[config.mk]
export PLATFORM = asap7
export DESIGN_NAME = game_state_controller
export DESIGN_NICKNAME = d
export VERILOG_FILES = /design/src/rtl/game_state_controller.sv
export SDC_FILE = /design/constraint.sdc
export NUM_CORES = 1
export LEC_CHECK = 0
export ABC_AREA = 0
export BUFFER_PORTS_ARGS = -buffer_cell BUFx2_ASAP7_75t_R
export CORE_UTILIZATION = 40
export CORNER = BC
export DETAILED_ROUTE_END_ITERATION = 12
export PLACE_DENSITY = 0.69
export SLEW_MARGIN = 10
export SYNTH_ARGS = -nofsm -noshare
export SYNTH_HDL_FRONTEND = slang
export SYNTH_SLANG_ARGS = --single-unit
[constraint.sdc]
# times in ps, capacitances in fF
create_clock -name iClock -period 710 [get_ports iClock]
set_clock_uncertainty 10 [all_clocks]
set_input_delay 142 -clock iClock [delete_from_list [all_inputs] [get_ports iClock]]
set_output_delay 142 -clock iClock [all_outputs]
set_load 0.5 [all_outputs]
[src/rtl/game_state_controller.sv]
// Game state controller: IDLE/PLAYING/GAMEOVER sequencing, bird physics,
// collision detection against three pipes and saturating score keeping.
module game_state_controller #(
    parameter int TICK_DIVIDER    = 50000,
    parameter int SCREEN_HEIGHT   = 480,
    parameter int BIRD_X          = 120,
    parameter int BIRD_SIZE       = 24,
    parameter int PIPE_WIDTH      = 52,
    parameter int PIPE_GAP_HEIGHT = 100,
    parameter int START_Y         = 240,
    parameter int FLAP_VELOCITY   = -8,
    parameter int GRAVITY         = 1,
    parameter int MAX_FALL        = 8,
    parameter int HOLD_CYCLES     = 1000000
) (
    input  logic               iClock,
    input  logic               iReset,
    input  logic               iFlap,
    input  logic signed [31:0] iPipe1X,
    input  logic signed [31:0] iPipe2X,
    input  logic signed [31:0] iPipe3X,
    input  logic signed [31:0] iPipe1Y,
    input  logic signed [31:0] iPipe2Y,
    input  logic signed [31:0] iPipe3Y,
    output logic [1:0]         oState,
    output logic signed [31:0] oBirdY,
    output logic [15:0]        oScore
);

    typedef enum logic [1:0] {
        S_IDLE     = 2'd0,
        S_PLAYING  = 2'd1,
        S_GAMEOVER = 2'd2,
        S_ILLEGAL  = 2'd3
    } state_t;

    localparam logic signed [31:0] SCREEN_H_S  = 32'(SCREEN_HEIGHT);
    localparam logic signed [31:0] BIRD_X_S    = 32'(BIRD_X);
    localparam logic signed [31:0] BIRD_SIZE_S = 32'(BIRD_SIZE);
    localparam logic signed [31:0] BIRD_R_S    = 32'(BIRD_X + BIRD_SIZE);
    localparam logic signed [31:0] PIPE_W_S    = 32'(PIPE_WIDTH);
    localparam logic signed [31:0] GAP_S       = 32'(PIPE_GAP_HEIGHT);
    localparam logic signed [31:0] START_Y_S   = 32'(START_Y);
    localparam logic signed [31:0] NO_PIPE     = -32'sd1;
    localparam logic signed [7:0]  FLAP_V_S    = 8'(FLAP_VELOCITY);
    localparam logic signed [8:0]  GRAVITY_S   = 9'(GRAVITY);
    localparam logic signed [8:0]  MAX_FALL_S9 = 9'(MAX_FALL);
    localparam logic signed [7:0]  MAX_FALL_S8 = 8'(MAX_FALL);
    localparam logic [31:0]        TICK_LAST   = 32'(TICK_DIVIDER - 1);
    localparam logic [31:0]        HOLD_LAST   = 32'(HOLD_CYCLES);

    function automatic logic signed [7:0] apply_gravity(input logic signed [7:0] v);
        logic signed [8:0] s;
        s = 9'(v) + GRAVITY_S;
        return (s > MAX_FALL_S9) ? MAX_FALL_S8 : s[7:0];
    endfunction

    function automatic logic [15:0] sat_add(input logic [15:0] a, input logic [1:0] n);
        logic [16:0] s;
        s = {1'b0, a} + 17'(n);
        return s[16] ? 16'hFFFF : s[15:0];
    endfunction

    state_t             state_q, state_d;
    logic signed [31:0] bird_y_q, bird_y_d;
    logic signed [7:0]  vel_q, vel_d;
    logic [15:0]        score_q, score_d;
    logic [31:0]        tick_q, tick_d;
    logic [31:0]        hold_q, hold_d;
    logic [2:0]         passed_q, passed_d;
    logic               flap_q, arm_q;

    logic signed [31:0] pipe_x [3];
    logic signed [31:0] pipe_y [3];
    logic signed [31:0] vel_ext;
    logic               flap_pulse, collide;
    logic [2:0]         passed_nxt;
    logic [1:0]         pass_cnt;

    assign pipe_x[0] = iPipe1X;
    assign pipe_x[1] = iPipe2X;
    assign pipe_x[2] = iPipe3X;
    assign pipe_y[0] = iPipe1Y;
    assign pipe_y[1] = iPipe2Y;
    assign pipe_y[2] = iPipe3Y;
    assign vel_ext   = 32'(vel_q);

    // arm_q stays low for the first clock after reset so a button held through release is not a press
    assign flap_pulse = iFlap & ~flap_q & arm_q;

    always_comb begin
        collide = (bird_y_q < 0) || (bird_y_q + BIRD_SIZE_S > SCREEN_H_S);
        for (int i = 0; i < 3; i++) begin
            if (pipe_y[i] != NO_PIPE && pipe_x[i] < BIRD_R_S && pipe_x[i] + PIPE_W_S > BIRD_X_S &&
                (bird_y_q < pipe_y[i] || bird_y_q + BIRD_SIZE_S > pipe_y[i] + GAP_S)) begin
                collide = 1'b1;
            end
        end
    end

    always_comb begin
        passed_nxt = passed_q;
        pass_cnt   = 2'd0;
        for (int i = 0; i < 3; i++) begin
            if (pipe_x[i] + PIPE_W_S < BIRD_X_S) begin
                if (pipe_y[i] != NO_PIPE && !passed_q[i]) begin
                    passed_nxt[i] = 1'b1;
                    pass_cnt      = pass_cnt + 2'd1;
                end
            end else begin
                passed_nxt[i] = 1'b0;
            end
        end
    end

    always_comb begin
        state_d  = state_q;
        bird_y_d = bird_y_q;
        vel_d    = vel_q;
        score_d  = score_q;
        tick_d   = tick_q;
        hold_d   = hold_q;
        passed_d = passed_q;
        case (state_q)
            S_IDLE: begin
                bird_y_d = START_Y_S;
                vel_d    = 8'sd0;
                if (flap_pulse) begin
                    state_d  = S_PLAYING;
                    score_d  = 16'd0;
                    passed_d = 3'b000;
                    tick_d   = 32'd0;
                    vel_d    = FLAP_V_S;
                end
            end
            S_PLAYING: begin
                // a collision freezes position, velocity and score for the game-over screen
                if (collide) begin
                    state_d = S_GAMEOVER;
                    hold_d  = 32'd0;
                end else begin
                    score_d  = sat_add(score_q, pass_cnt);
                    passed_d = passed_nxt;
                    if (tick_q == TICK_LAST) begin
                        tick_d   = 32'd0;
                        bird_y_d = bird_y_q + vel_ext;
                        vel_d    = apply_gravity(vel_q);
                    end else begin
                        tick_d = tick_q + 32'd1;
                    end
                    if (flap_pulse) vel_d = FLAP_V_S;
                end
            end
            S_GAMEOVER: begin
                if (hold_q != HOLD_LAST) begin
                    hold_d = hold_q + 32'd1;
                end else if (flap_pulse) begin
                    state_d  = S_IDLE;
                    bird_y_d = START_Y_S;
                    vel_d    = 8'sd0;
                end
            end
            default: state_d = S_IDLE;
        endcase
    end

    always_ff @(posedge iClock or negedge iReset) begin
        if (!iReset) begin
            state_q  <= S_IDLE;
            bird_y_q <= START_Y_S;
            vel_q    <= 8'sd0;
            score_q  <= 16'd0;
            tick_q   <= 32'd0;
            hold_q   <= 32'd0;
            passed_q <= 3'b000;
            flap_q   <= 1'b0;
            arm_q    <= 1'b0;
        end else begin
            state_q  <= state_d;
            bird_y_q <= bird_y_d;
            vel_q    <= vel_d;
            score_q  <= score_d;
            tick_q   <= tick_d;
            hold_q   <= hold_d;
            passed_q <= passed_d;
            flap_q   <= iFlap;
            arm_q    <= 1'b1;
        end
    end

    assign oState = state_q;
    assign oBirdY = bird_y_q;
    assign oScore = score_q;

endmodule

Yosys cells after proc, flatten, opt, wreduce, memory -nomap -nowiden. Index checks and enable logic that the tools add are counted. W data, S select, Z words.

Reductions and logical operators: 31. Multiplexer cells: 47. Bitwise operators: 3. Add/subtract/negate cells: 14. Order comparisons: 18. Equality and inequality tests: 18.

Operator list (count): $mux W32 (9); $pmux W32 S2 (2); $add A32 B7 Y32 const B (3); $add A32 B8 Y32 const B (3); $gt A32 B32 Y1 (3); $gt A32 B8 Y1 const B (3); $lt A32 B32 Y1 (3); $lt A32 B8 Y1 const B (3); $lt A32 B9 Y1 const B (3); $ne A32 B1 Y1 const B (3); $pmux W32 S3 (1); $add A32 B1 Y32 const B (2); $mux W8 (7); $mux W16 (3); $add A32 B6 Y32 const B (1); $add A32 B8 Y32 (1); $eq A32 B16 Y1 const B (1); $gt A32 B10 Y1 const B (1); $lt A32 B1 Y1 const B (1); $ne A32 B20 Y1 const B (1); $pmux W16 S2 (1); $pmux W8 S3 (1); $add A16 B2 Y17 (1); $mux W2 (8); other kinds (22) (66).

Flip-flop bits (word level): 127. Input bits: 195. Output and inout port bits: 50. Word-level logic and storage cells: 142.

Longest topological paths before layout. Gate-level depths: netlist (run 1).

Depth after elaboration: 14. Gate-level depth with buffers: 26. Mapped depth without buffers: 25.

Worst setup path after synthesis (run 1). No wires, ideal clock.

Path kind: input -> register. Start: input iPipe2X[13]. End: register score_q[3], in the netlist oScore[3]. Slack: -63.1 ps. Library setup time: 14.9 ps. Data arrival time: 748.2 ps. Stages: 26. Required time: 685.1 ps. Path buffers: 1. Path through: AND4x1 -> AND5x1 -> AND4x1 -> AND5x1 -> AND4x1 -> AND5x1 -> XNOR2x2 -> INVx1 -> OR3x1 -> AO21x1 -> NAND2x1 -> AND3x1 -> FAx1 -> OR2x2 -> FAx1 -> AND3x1 -> NAND2x1 -> OR3x1 -> OR2x2 -> OR3x1 -> OR3x1 -> BUFx2 -> NOR2x1 -> OR2x2 -> OR3x1 -> AND3x1.

Word-level cells in the longest chain between the ends: 10. Elaborated cells between the ends (all ways): 19. Those cells by class: 3 x add/sub; 3 x order compare; 1 x eq/ne; 8 x mux; 4 x reduce/logical.

RTL lines: from (decl) (line 20) `input logic signed [31:0] iPipe2X,`; $add A32 B7 Y32 (line 94, 105); $lt A32 B8 Y1 (line 105) `if (pipe_x[i] + PIPE_W_S < BIRD_X_S) begin`; $mux W2 (line 105); $add A2 B1 Y2 (line 108) `pass_cnt = pass_cnt + 2'd1;`; $mux W2 (line 106) `if (pipe_y[i] != NO_PIPE && !passed_q[i]) begin`; $mux W2 (line 105); $add A16 B2 Y17 (line 60) `s = {1'b0, a} + 17'(n);`; $mux W16 (line 61) `return s[16] ? 16'hFFFF : s[15:0];`; $mux W16 (line 138) `if (collide) begin`; $pmux W16 S2 (line 124) `case (state_q)`; to (signal assigned) (line 182) `score_q <= score_d;`; to (decl) (line 67) `logic [15:0] score_q, score_d;`.

Parallel ways exist; a longest one is shown, timed or not. The select of a mux whose other input is x is not followed. A chain may end at the register's enable or synchronous reset.

Worst setup path in the final report (run 1).
Start: input iPipe2X[10]. End: register score_q[15], in the netlist oScore[15].

Same word-level chain as after synthesis.

==> results.md, run 1 <==
* Max Fclk at 1450 MHz
* CP max stage delay at 42 ps
* Reg power frac at between 10% and 20%
* Detailed-route DRC error count at 0
* Arrival time worst endpoint at roughly 720 ps
* Ys async rst share at 100.0%
* Crit-path most repeated cell: OR3x1
* Max-Cap Viols at 0
* Fin crit period at 689.6 ps
* Multi-input logic area at ~200 um^2
* First-pass GRT wire length at ~12000 um
* H-tree depth at 4
* Final Power at 1.753 mW
* Reg2reg start: oBirdY[5]
* Dominant synthesized flop cell: DFFASRHQNx1
* Crit path launch: iPipe2X[10]
* Gates resized, CTS repair at 0
* GR Overflow Total at 0
* RSZ-0062 raised after global routing: no
* Clk root buf: BUFx8
* Worst Path Buf+Inv at 2
* Internal power at 0.9727 mW
* TritonCTS clock tree: built
* Slew HR at 31.59%
* CTS hold repair buffers at 0
* CTS sink cnt at 127
* Yosys reg bits at 127
* Final TNS setup at 0 ps
* Initial Util at 40.53%
* Share of layout cells above drive strength 1 at 39.42%
* Detail Route Antenna Nets at 0
* Row Count at 95
* Initial DRC Count at 485
* Clock slew at reported path FFs at 9 ps
* Die Wd at roughly 28 um
* Status: finished clean
* Vias in the first global route at around 22000
* Util after Layout at 44.97%
* Layout Nets at 2691
* PortBufs at 244
* CP top delay family: simple AND/OR/NAND/NOR gates
* Clock buffer depth at 2
* Slew Limit Fails at 0
* Hold Fails Final Rpt at 0
* CTS Buf Count at 17
* CP startpoint kind: input pin
* Worst r2r path cells at 13
* # setup viols final at 0
* Pwr dens at 5875 mW/mm^2
* Crit-path slowest cell: FAx1
* Post-synthesis average cell area at 0.1212 um^2
* Largest net degree at the start of global routing at 62
* Total setup buffers inserted after CTS at 0
* Post-DP HPWL at 6171 um
* Clock share of power at 23.3%
* Final wirelength at 7753 um
* Via count at 23775
* Yosys warns at 1
* Logic pwr share at about 60%
* Clock latency on the worst-skew pair at 65 ps
* CP required at 741 ps
* Switching Power at 0.7802 mW
* Die footprint at between 700 and 800 um^2
* DRT Pass-1 Iters at 4
* Filler cells at around 3500
* Fin crit share at 97.13%
* Worst Hold Class: flop to flop
* Post-synthesis sequential area ratio at 17.90%
* GP Congestion at approximately 0.63
* Worst-margin pin slew at 218.9 ps
* Critical path endpoint: oScore[15]
* Reg2reg setup slack at approximately 120 ps
* Hold Crit Depth at 1
* Post-synth cell types at 48
* Number of cells on the critical path at 25
* Switching Fraction at 44.50%
* Total GRT Usage at approximately an eighth
* LEAKAGE at 188.4 nW
* Critical path type: input pin to flop
* Critical Path Sink Type: flop
* WL/cell at 2.827 um
* CP Max Fanout at 5
* Crit Reg-Reg Endpoint: oBirdY[31]
* Register area at 48.14 um^2
* Maximum vdd drop at 3647 uV
* I/O Pins at 245
* Vias per cell at 8.671
* Core Area at roughly 660 um^2
* DIE HEIGHT at 27.93 um
* Area delta synth->final at 10.96%
* Syn Std Cell Area at 268.9 um^2
* Antenna Cells at 0
* Post-Syn Instances at 2219
-- final cells by class --
class	count	share of cell area (%)
sequential	127	16.13
tie	128	1.876
clock buffer	22	2.096
tap	238	2.326
inverter	214	3.142
timing repair buffer	286	7.237
clock inverter	9	0.3567
multi-input combinational	1718	66.83
-- worst min-delay path by stage --
stage,to,slack (ps),start
finish,passed_q[2],32,passed_q[2]
global route,passed_q[2],33,passed_q[2]
CTS,passed_q[2],31,passed_q[2]
detailed placement,passed_q[2],31,passed_q[2]
global placement,passed_q[2],30,passed_q[2]
floorplan,passed_q[2],28,passed_q[2]
-- registers in the layout, indices dropped and copies added (netlist names) --
name and count:
passed_q 3, tick_q 32, oState 2, arm_q 1, hold_q 32, oBirdY 32, vel_q 8, oScore 16
flap_q 1
-- cells in the final DEF (no fill, tap or decap), types with 30 or more instances in the layout --
cell and n:
BUFx2 244, INVx1 213, XNOR2x2 133, AND3x1 129, TIEHIx1 128, DFFASRHQNx1 127, AO21x1 126, AND4x1 123
OR3x1 120, AND2x2 97, NAND2x1 93, OR2x2 72, NOR2x1 72, OA211x2 71, XOR2x2 67, OA21x2 66
OAI21x1 62, OR4x1 58, AND5x1 48, MAJx2 44, BUFx3 41, OR5x1 32, OA22x2 30
-- cells by family (layout without fill, tap and decap cells) --
kind of cell	Yosys count	after routing	synth area share, %
buffers and inverters	373	531	8.013
AO/OA/AOI/OAI	578	578	27.72
other	1	128	0.01627
AND/OR/NAND/NOR	891	891	31.91
flip-flops	127	127	17.90
adder cells (fa/ha/maj)	48	48	2.451
XOR/XNOR	201	201	11.99
-- Yosys cell counts, drive strengths merged (29+ instances only) --
library cell / count / area (um^2)
XOR2: 67 / 10.75
OR2: 72 / 6.299
OA21: 66 / 6.736
OAI21: 62 / 7.232
AO21: 126 / 11.02
OR3: 125 / 11.01
AO31: 29 / 6.765
OR5: 32 / 3.732
AND2: 99 / 8.777
NAND2: 93 / 8.136
DFFASRHQN: 127 / 48.14
AND3: 130 / 11.39
AO32: 29 / 3.383
OR4: 59 / 6.036
AND5: 49 / 5.715
MAJ: 44 / 5.774
INV: 214 / 9.375
AND4: 123 / 12.55
OA211: 71 / 8.281
BUF: 159 / 12.17
OA22: 30 / 4.374
NOR2: 73 / 6.386
XNOR2: 134 / 21.51
-- through the flow --
step                setup WS (ps)  hold WS [ps]  std cells  cell area [um^2]
finish                      20.41         31.72       2742             298.4
global route                7.617         32.52       2742             298.4
CTS                         25.95         31.19       2742             298.4
detailed placement         -30.28         30.58       2711             291.1
global placement           -22.31         29.75       2711             291.1
floorplan                  -41.68         28.34       2346             274.7
-- power by group through the flow --
stage | sequential, mW | clock (mW) | combinational (mW)
after floorplan | 0.270 | 0 | 0.927
after global placement | 0.311 | 0 | 1.01
after detailed placement | 0.313 | 0 | 1.02
after CTS | 0.309 | 0.411 | 1.03
after global routing | 0.313 | 0.421 | 1.07
final | 0.311 | 0.408 | 1.03
-- per-layer routing --
layer  up-vias  global-route usage (%)  wire (um)
M7           -                       0          0
M6           0                       0          0
M5           0                   3.654        363
M4         266                   3.067        796
M3        1720                   25.62       4040
M2       13176                   24.38       2552
M1        8613                       -          -
Power figures use the tool's default switching activity.
==> inputs of run 2 (changes only) <==
==> constraint.sdc (replaced) <==
# times in ps, capacitances in fF
create_clock -name iClock -period 575 [get_ports iClock]
set_clock_uncertainty 10 [all_clocks]
set_input_delay 115 -clock iClock [delete_from_list [all_inputs] [get_ports iClock]]
set_output_delay 115 -clock iClock [all_outputs]
set_load 0.5 [all_outputs]
==> results.md, run 2 (same netlist as run 1, synthesis figures left out) <==
* RSZ-0062 raised after global routing: yes
* Row Count at 95
* WL/cell at 2.724 um
* Design area at 314.0 um^2
* Core Area at around 660 um^2
* Status: finished, violations left
* GR Overflow Total at 0
* Critical Path Sink Type: flop
* Via count at between 20000 and 25000
* Total GRT Usage at 11.90%
* CTS sink cnt at ~130
* Final WS setup at -60.81 ps
* Commonest non-fill, non-tap cell in the layout: BUFx2
* Initial DRC Count at 623
* First-pass GRT wire length at 11780 um
* Util after Layout at 47.33%
* Failing checks: setup timing
* I/O Pins at 245
* Pre-CTS WS at -131.9 ps
* Detailed-route DRC error count at 0
* Die Wd at 27.93 um
* Max Fclk at 1573 MHz
* CTS Buf Count at 17
* Post-Place Cell Area at slightly above 300 um^2
* Pwr dens at 7030 mW/mm^2
* Layout Nets at 2858
* Clock buffer depth at 2
* Fin crit share at 110.6%
* CP Max Fanout at 4
* Vias in the first global route at 22075
* Antenna Cells at 0
* Area delta synth->final at 16.78%
* Commonest cells after routing, fill and taps aside: BUFx2 (237), INVx1 (213), BUFx3 (204)
* Post-DP HPWL at 6379 um
* CP startpoint kind: input pin
* Worst Hold Class: flop to flop
* GP Congestion at 0.6361
* Fin crit period at 635.8 ps
* DRT Pass-1 Iters at 6
* Detail Route Antenna Nets at 0
* H-tree depth at 4
* CP required at 605 ps
* TritonCTS clock tree: built
* Clock slew at reported path FFs at about 10 ps
* Vias per cell at roughly 8.4
* Slew Limit Fails at 0
* Largest net degree at the start of global routing at 52
* Arrival time worst endpoint at 666 ps
* Maximum vdd drop at 3543 uV
* Worst-margin pin slew at 220.1 ps
* PortBufs at 244
* Clk root buf: BUFx8
* Initial Util at about two fifths
* Final wirelength at 7928 um
* Max-Cap Viols at 0
* Filler cells at 3435
* # setup viols final at 16
* Hold Fails Final Rpt at 0
* Slew HR at a little under a third
* Share of layout cells above drive strength 1 at 43.34%
* Clock latency on the worst-skew pair at 63 ps
* DIE HEIGHT at 27.93 um
* Die footprint at around 800 um^2
* LEAKAGE at 203.0 nW
* Critical path type: input pin to flop
* CTS hold repair buffers at 0
## run 2: changes by cell type in the layout (fill, tap and decap cells not counted), sizes merged
cell / delta
BUF: +164
CKINVDC: +2
INV: +2
## run 2: what timing repair did
action / CTS / global route
setup endpoints to repair: 16 / 16
pin swaps: 21 / 18
resized for setup: 12 / 7
setup buffers: 5 / 3
## run 2: per-layer routing
layer	vias to the layer above	GRT usage, %	routed length, um
M1	8948	-	-
M2	13517	25.01	2560
M3	1786	26.38	4127
M4	312	2.684	859
M5	4	3.354	373
M6	4	0.008040	0
M7	-	0.02171	7
## run 2: final timing paths
| check | startpoint | end | slack (ps) | depth (start not counted) |
|---|---|---|---|---|
| worst max-delay path | iPipe2X[13] | oScore[15] | -61 | 25 |
| worst max register to register | oBirdY[3] | hold_q[10] | 48 | 15 |
| worst min-delay path | hold_q[18] | hold_q[18] | 31 | 1 |
| min in group asynchronous | iReset | vel_q[4] | 58 | 1 |
| max in group asynchronous | iReset | hold_q[26] | 377 | 2 |
| worst min register to register | hold_q[18] | hold_q[18] | 31 | 1 |
## run 2: critical path, stage by stage
cell	delay (ps)
BUFx6f	9
AND4x1	27
AND5x2	26
AND4x1	25
AND5x2	26
AND4x1	25
AND5x1	29
XNOR2x2	23
INVx1	6
OR3x1	23
AO21x1	18
NAND2x1	11
AND3x1	24
FAx1	39
OR2x2	25
FAx1	20
AND3x1	26
NAND2x1	9
OR3x1	22
OR2x2	18
OR3x1	22
OR3x2	31
OR3x2	31
OR3x1	24
AOI21x1	9
## run 2: cell type report
class	count	area, um^2	share of cell area [%]
Timing Repair Buffer	453	36.81	11.72
Sequential cell	127	48.14	15.33
Multi-Input combinational cell	1718	199.6	63.56
Inverter	214	9.375	2.985
Tap cell	238	6.940	2.210
Clock buffer	19	5.715	1.820
Tie cell	128	5.599	1.783
Clock inverter	13	1.837	0.5850
## run 2: per-stage QoR
step                      setup TNS, ps  hold slack [ps]  power (mW)  instances
after floorplan                   -2126            28.34       1.479       2346
after global placement            -1771            29.84       1.685       2870
after detailed placement          -1887            30.54       1.700       2870
after CTS                        -778.4            31.11       2.192       2907
after global routing             -956.6            32.47       2.270       2910
final                            -800.1            31.34       2.208       2910
## run 2: report_power, final
| group | internal, mW | switching [mW] |
|---|---|---|
| Sequential | 0.288 | 0.0716 |
| Clock | 0.300 | 0.186 |
| Combinational | 0.638 | 0.723 |
| Total | 1.23 | 0.981 |
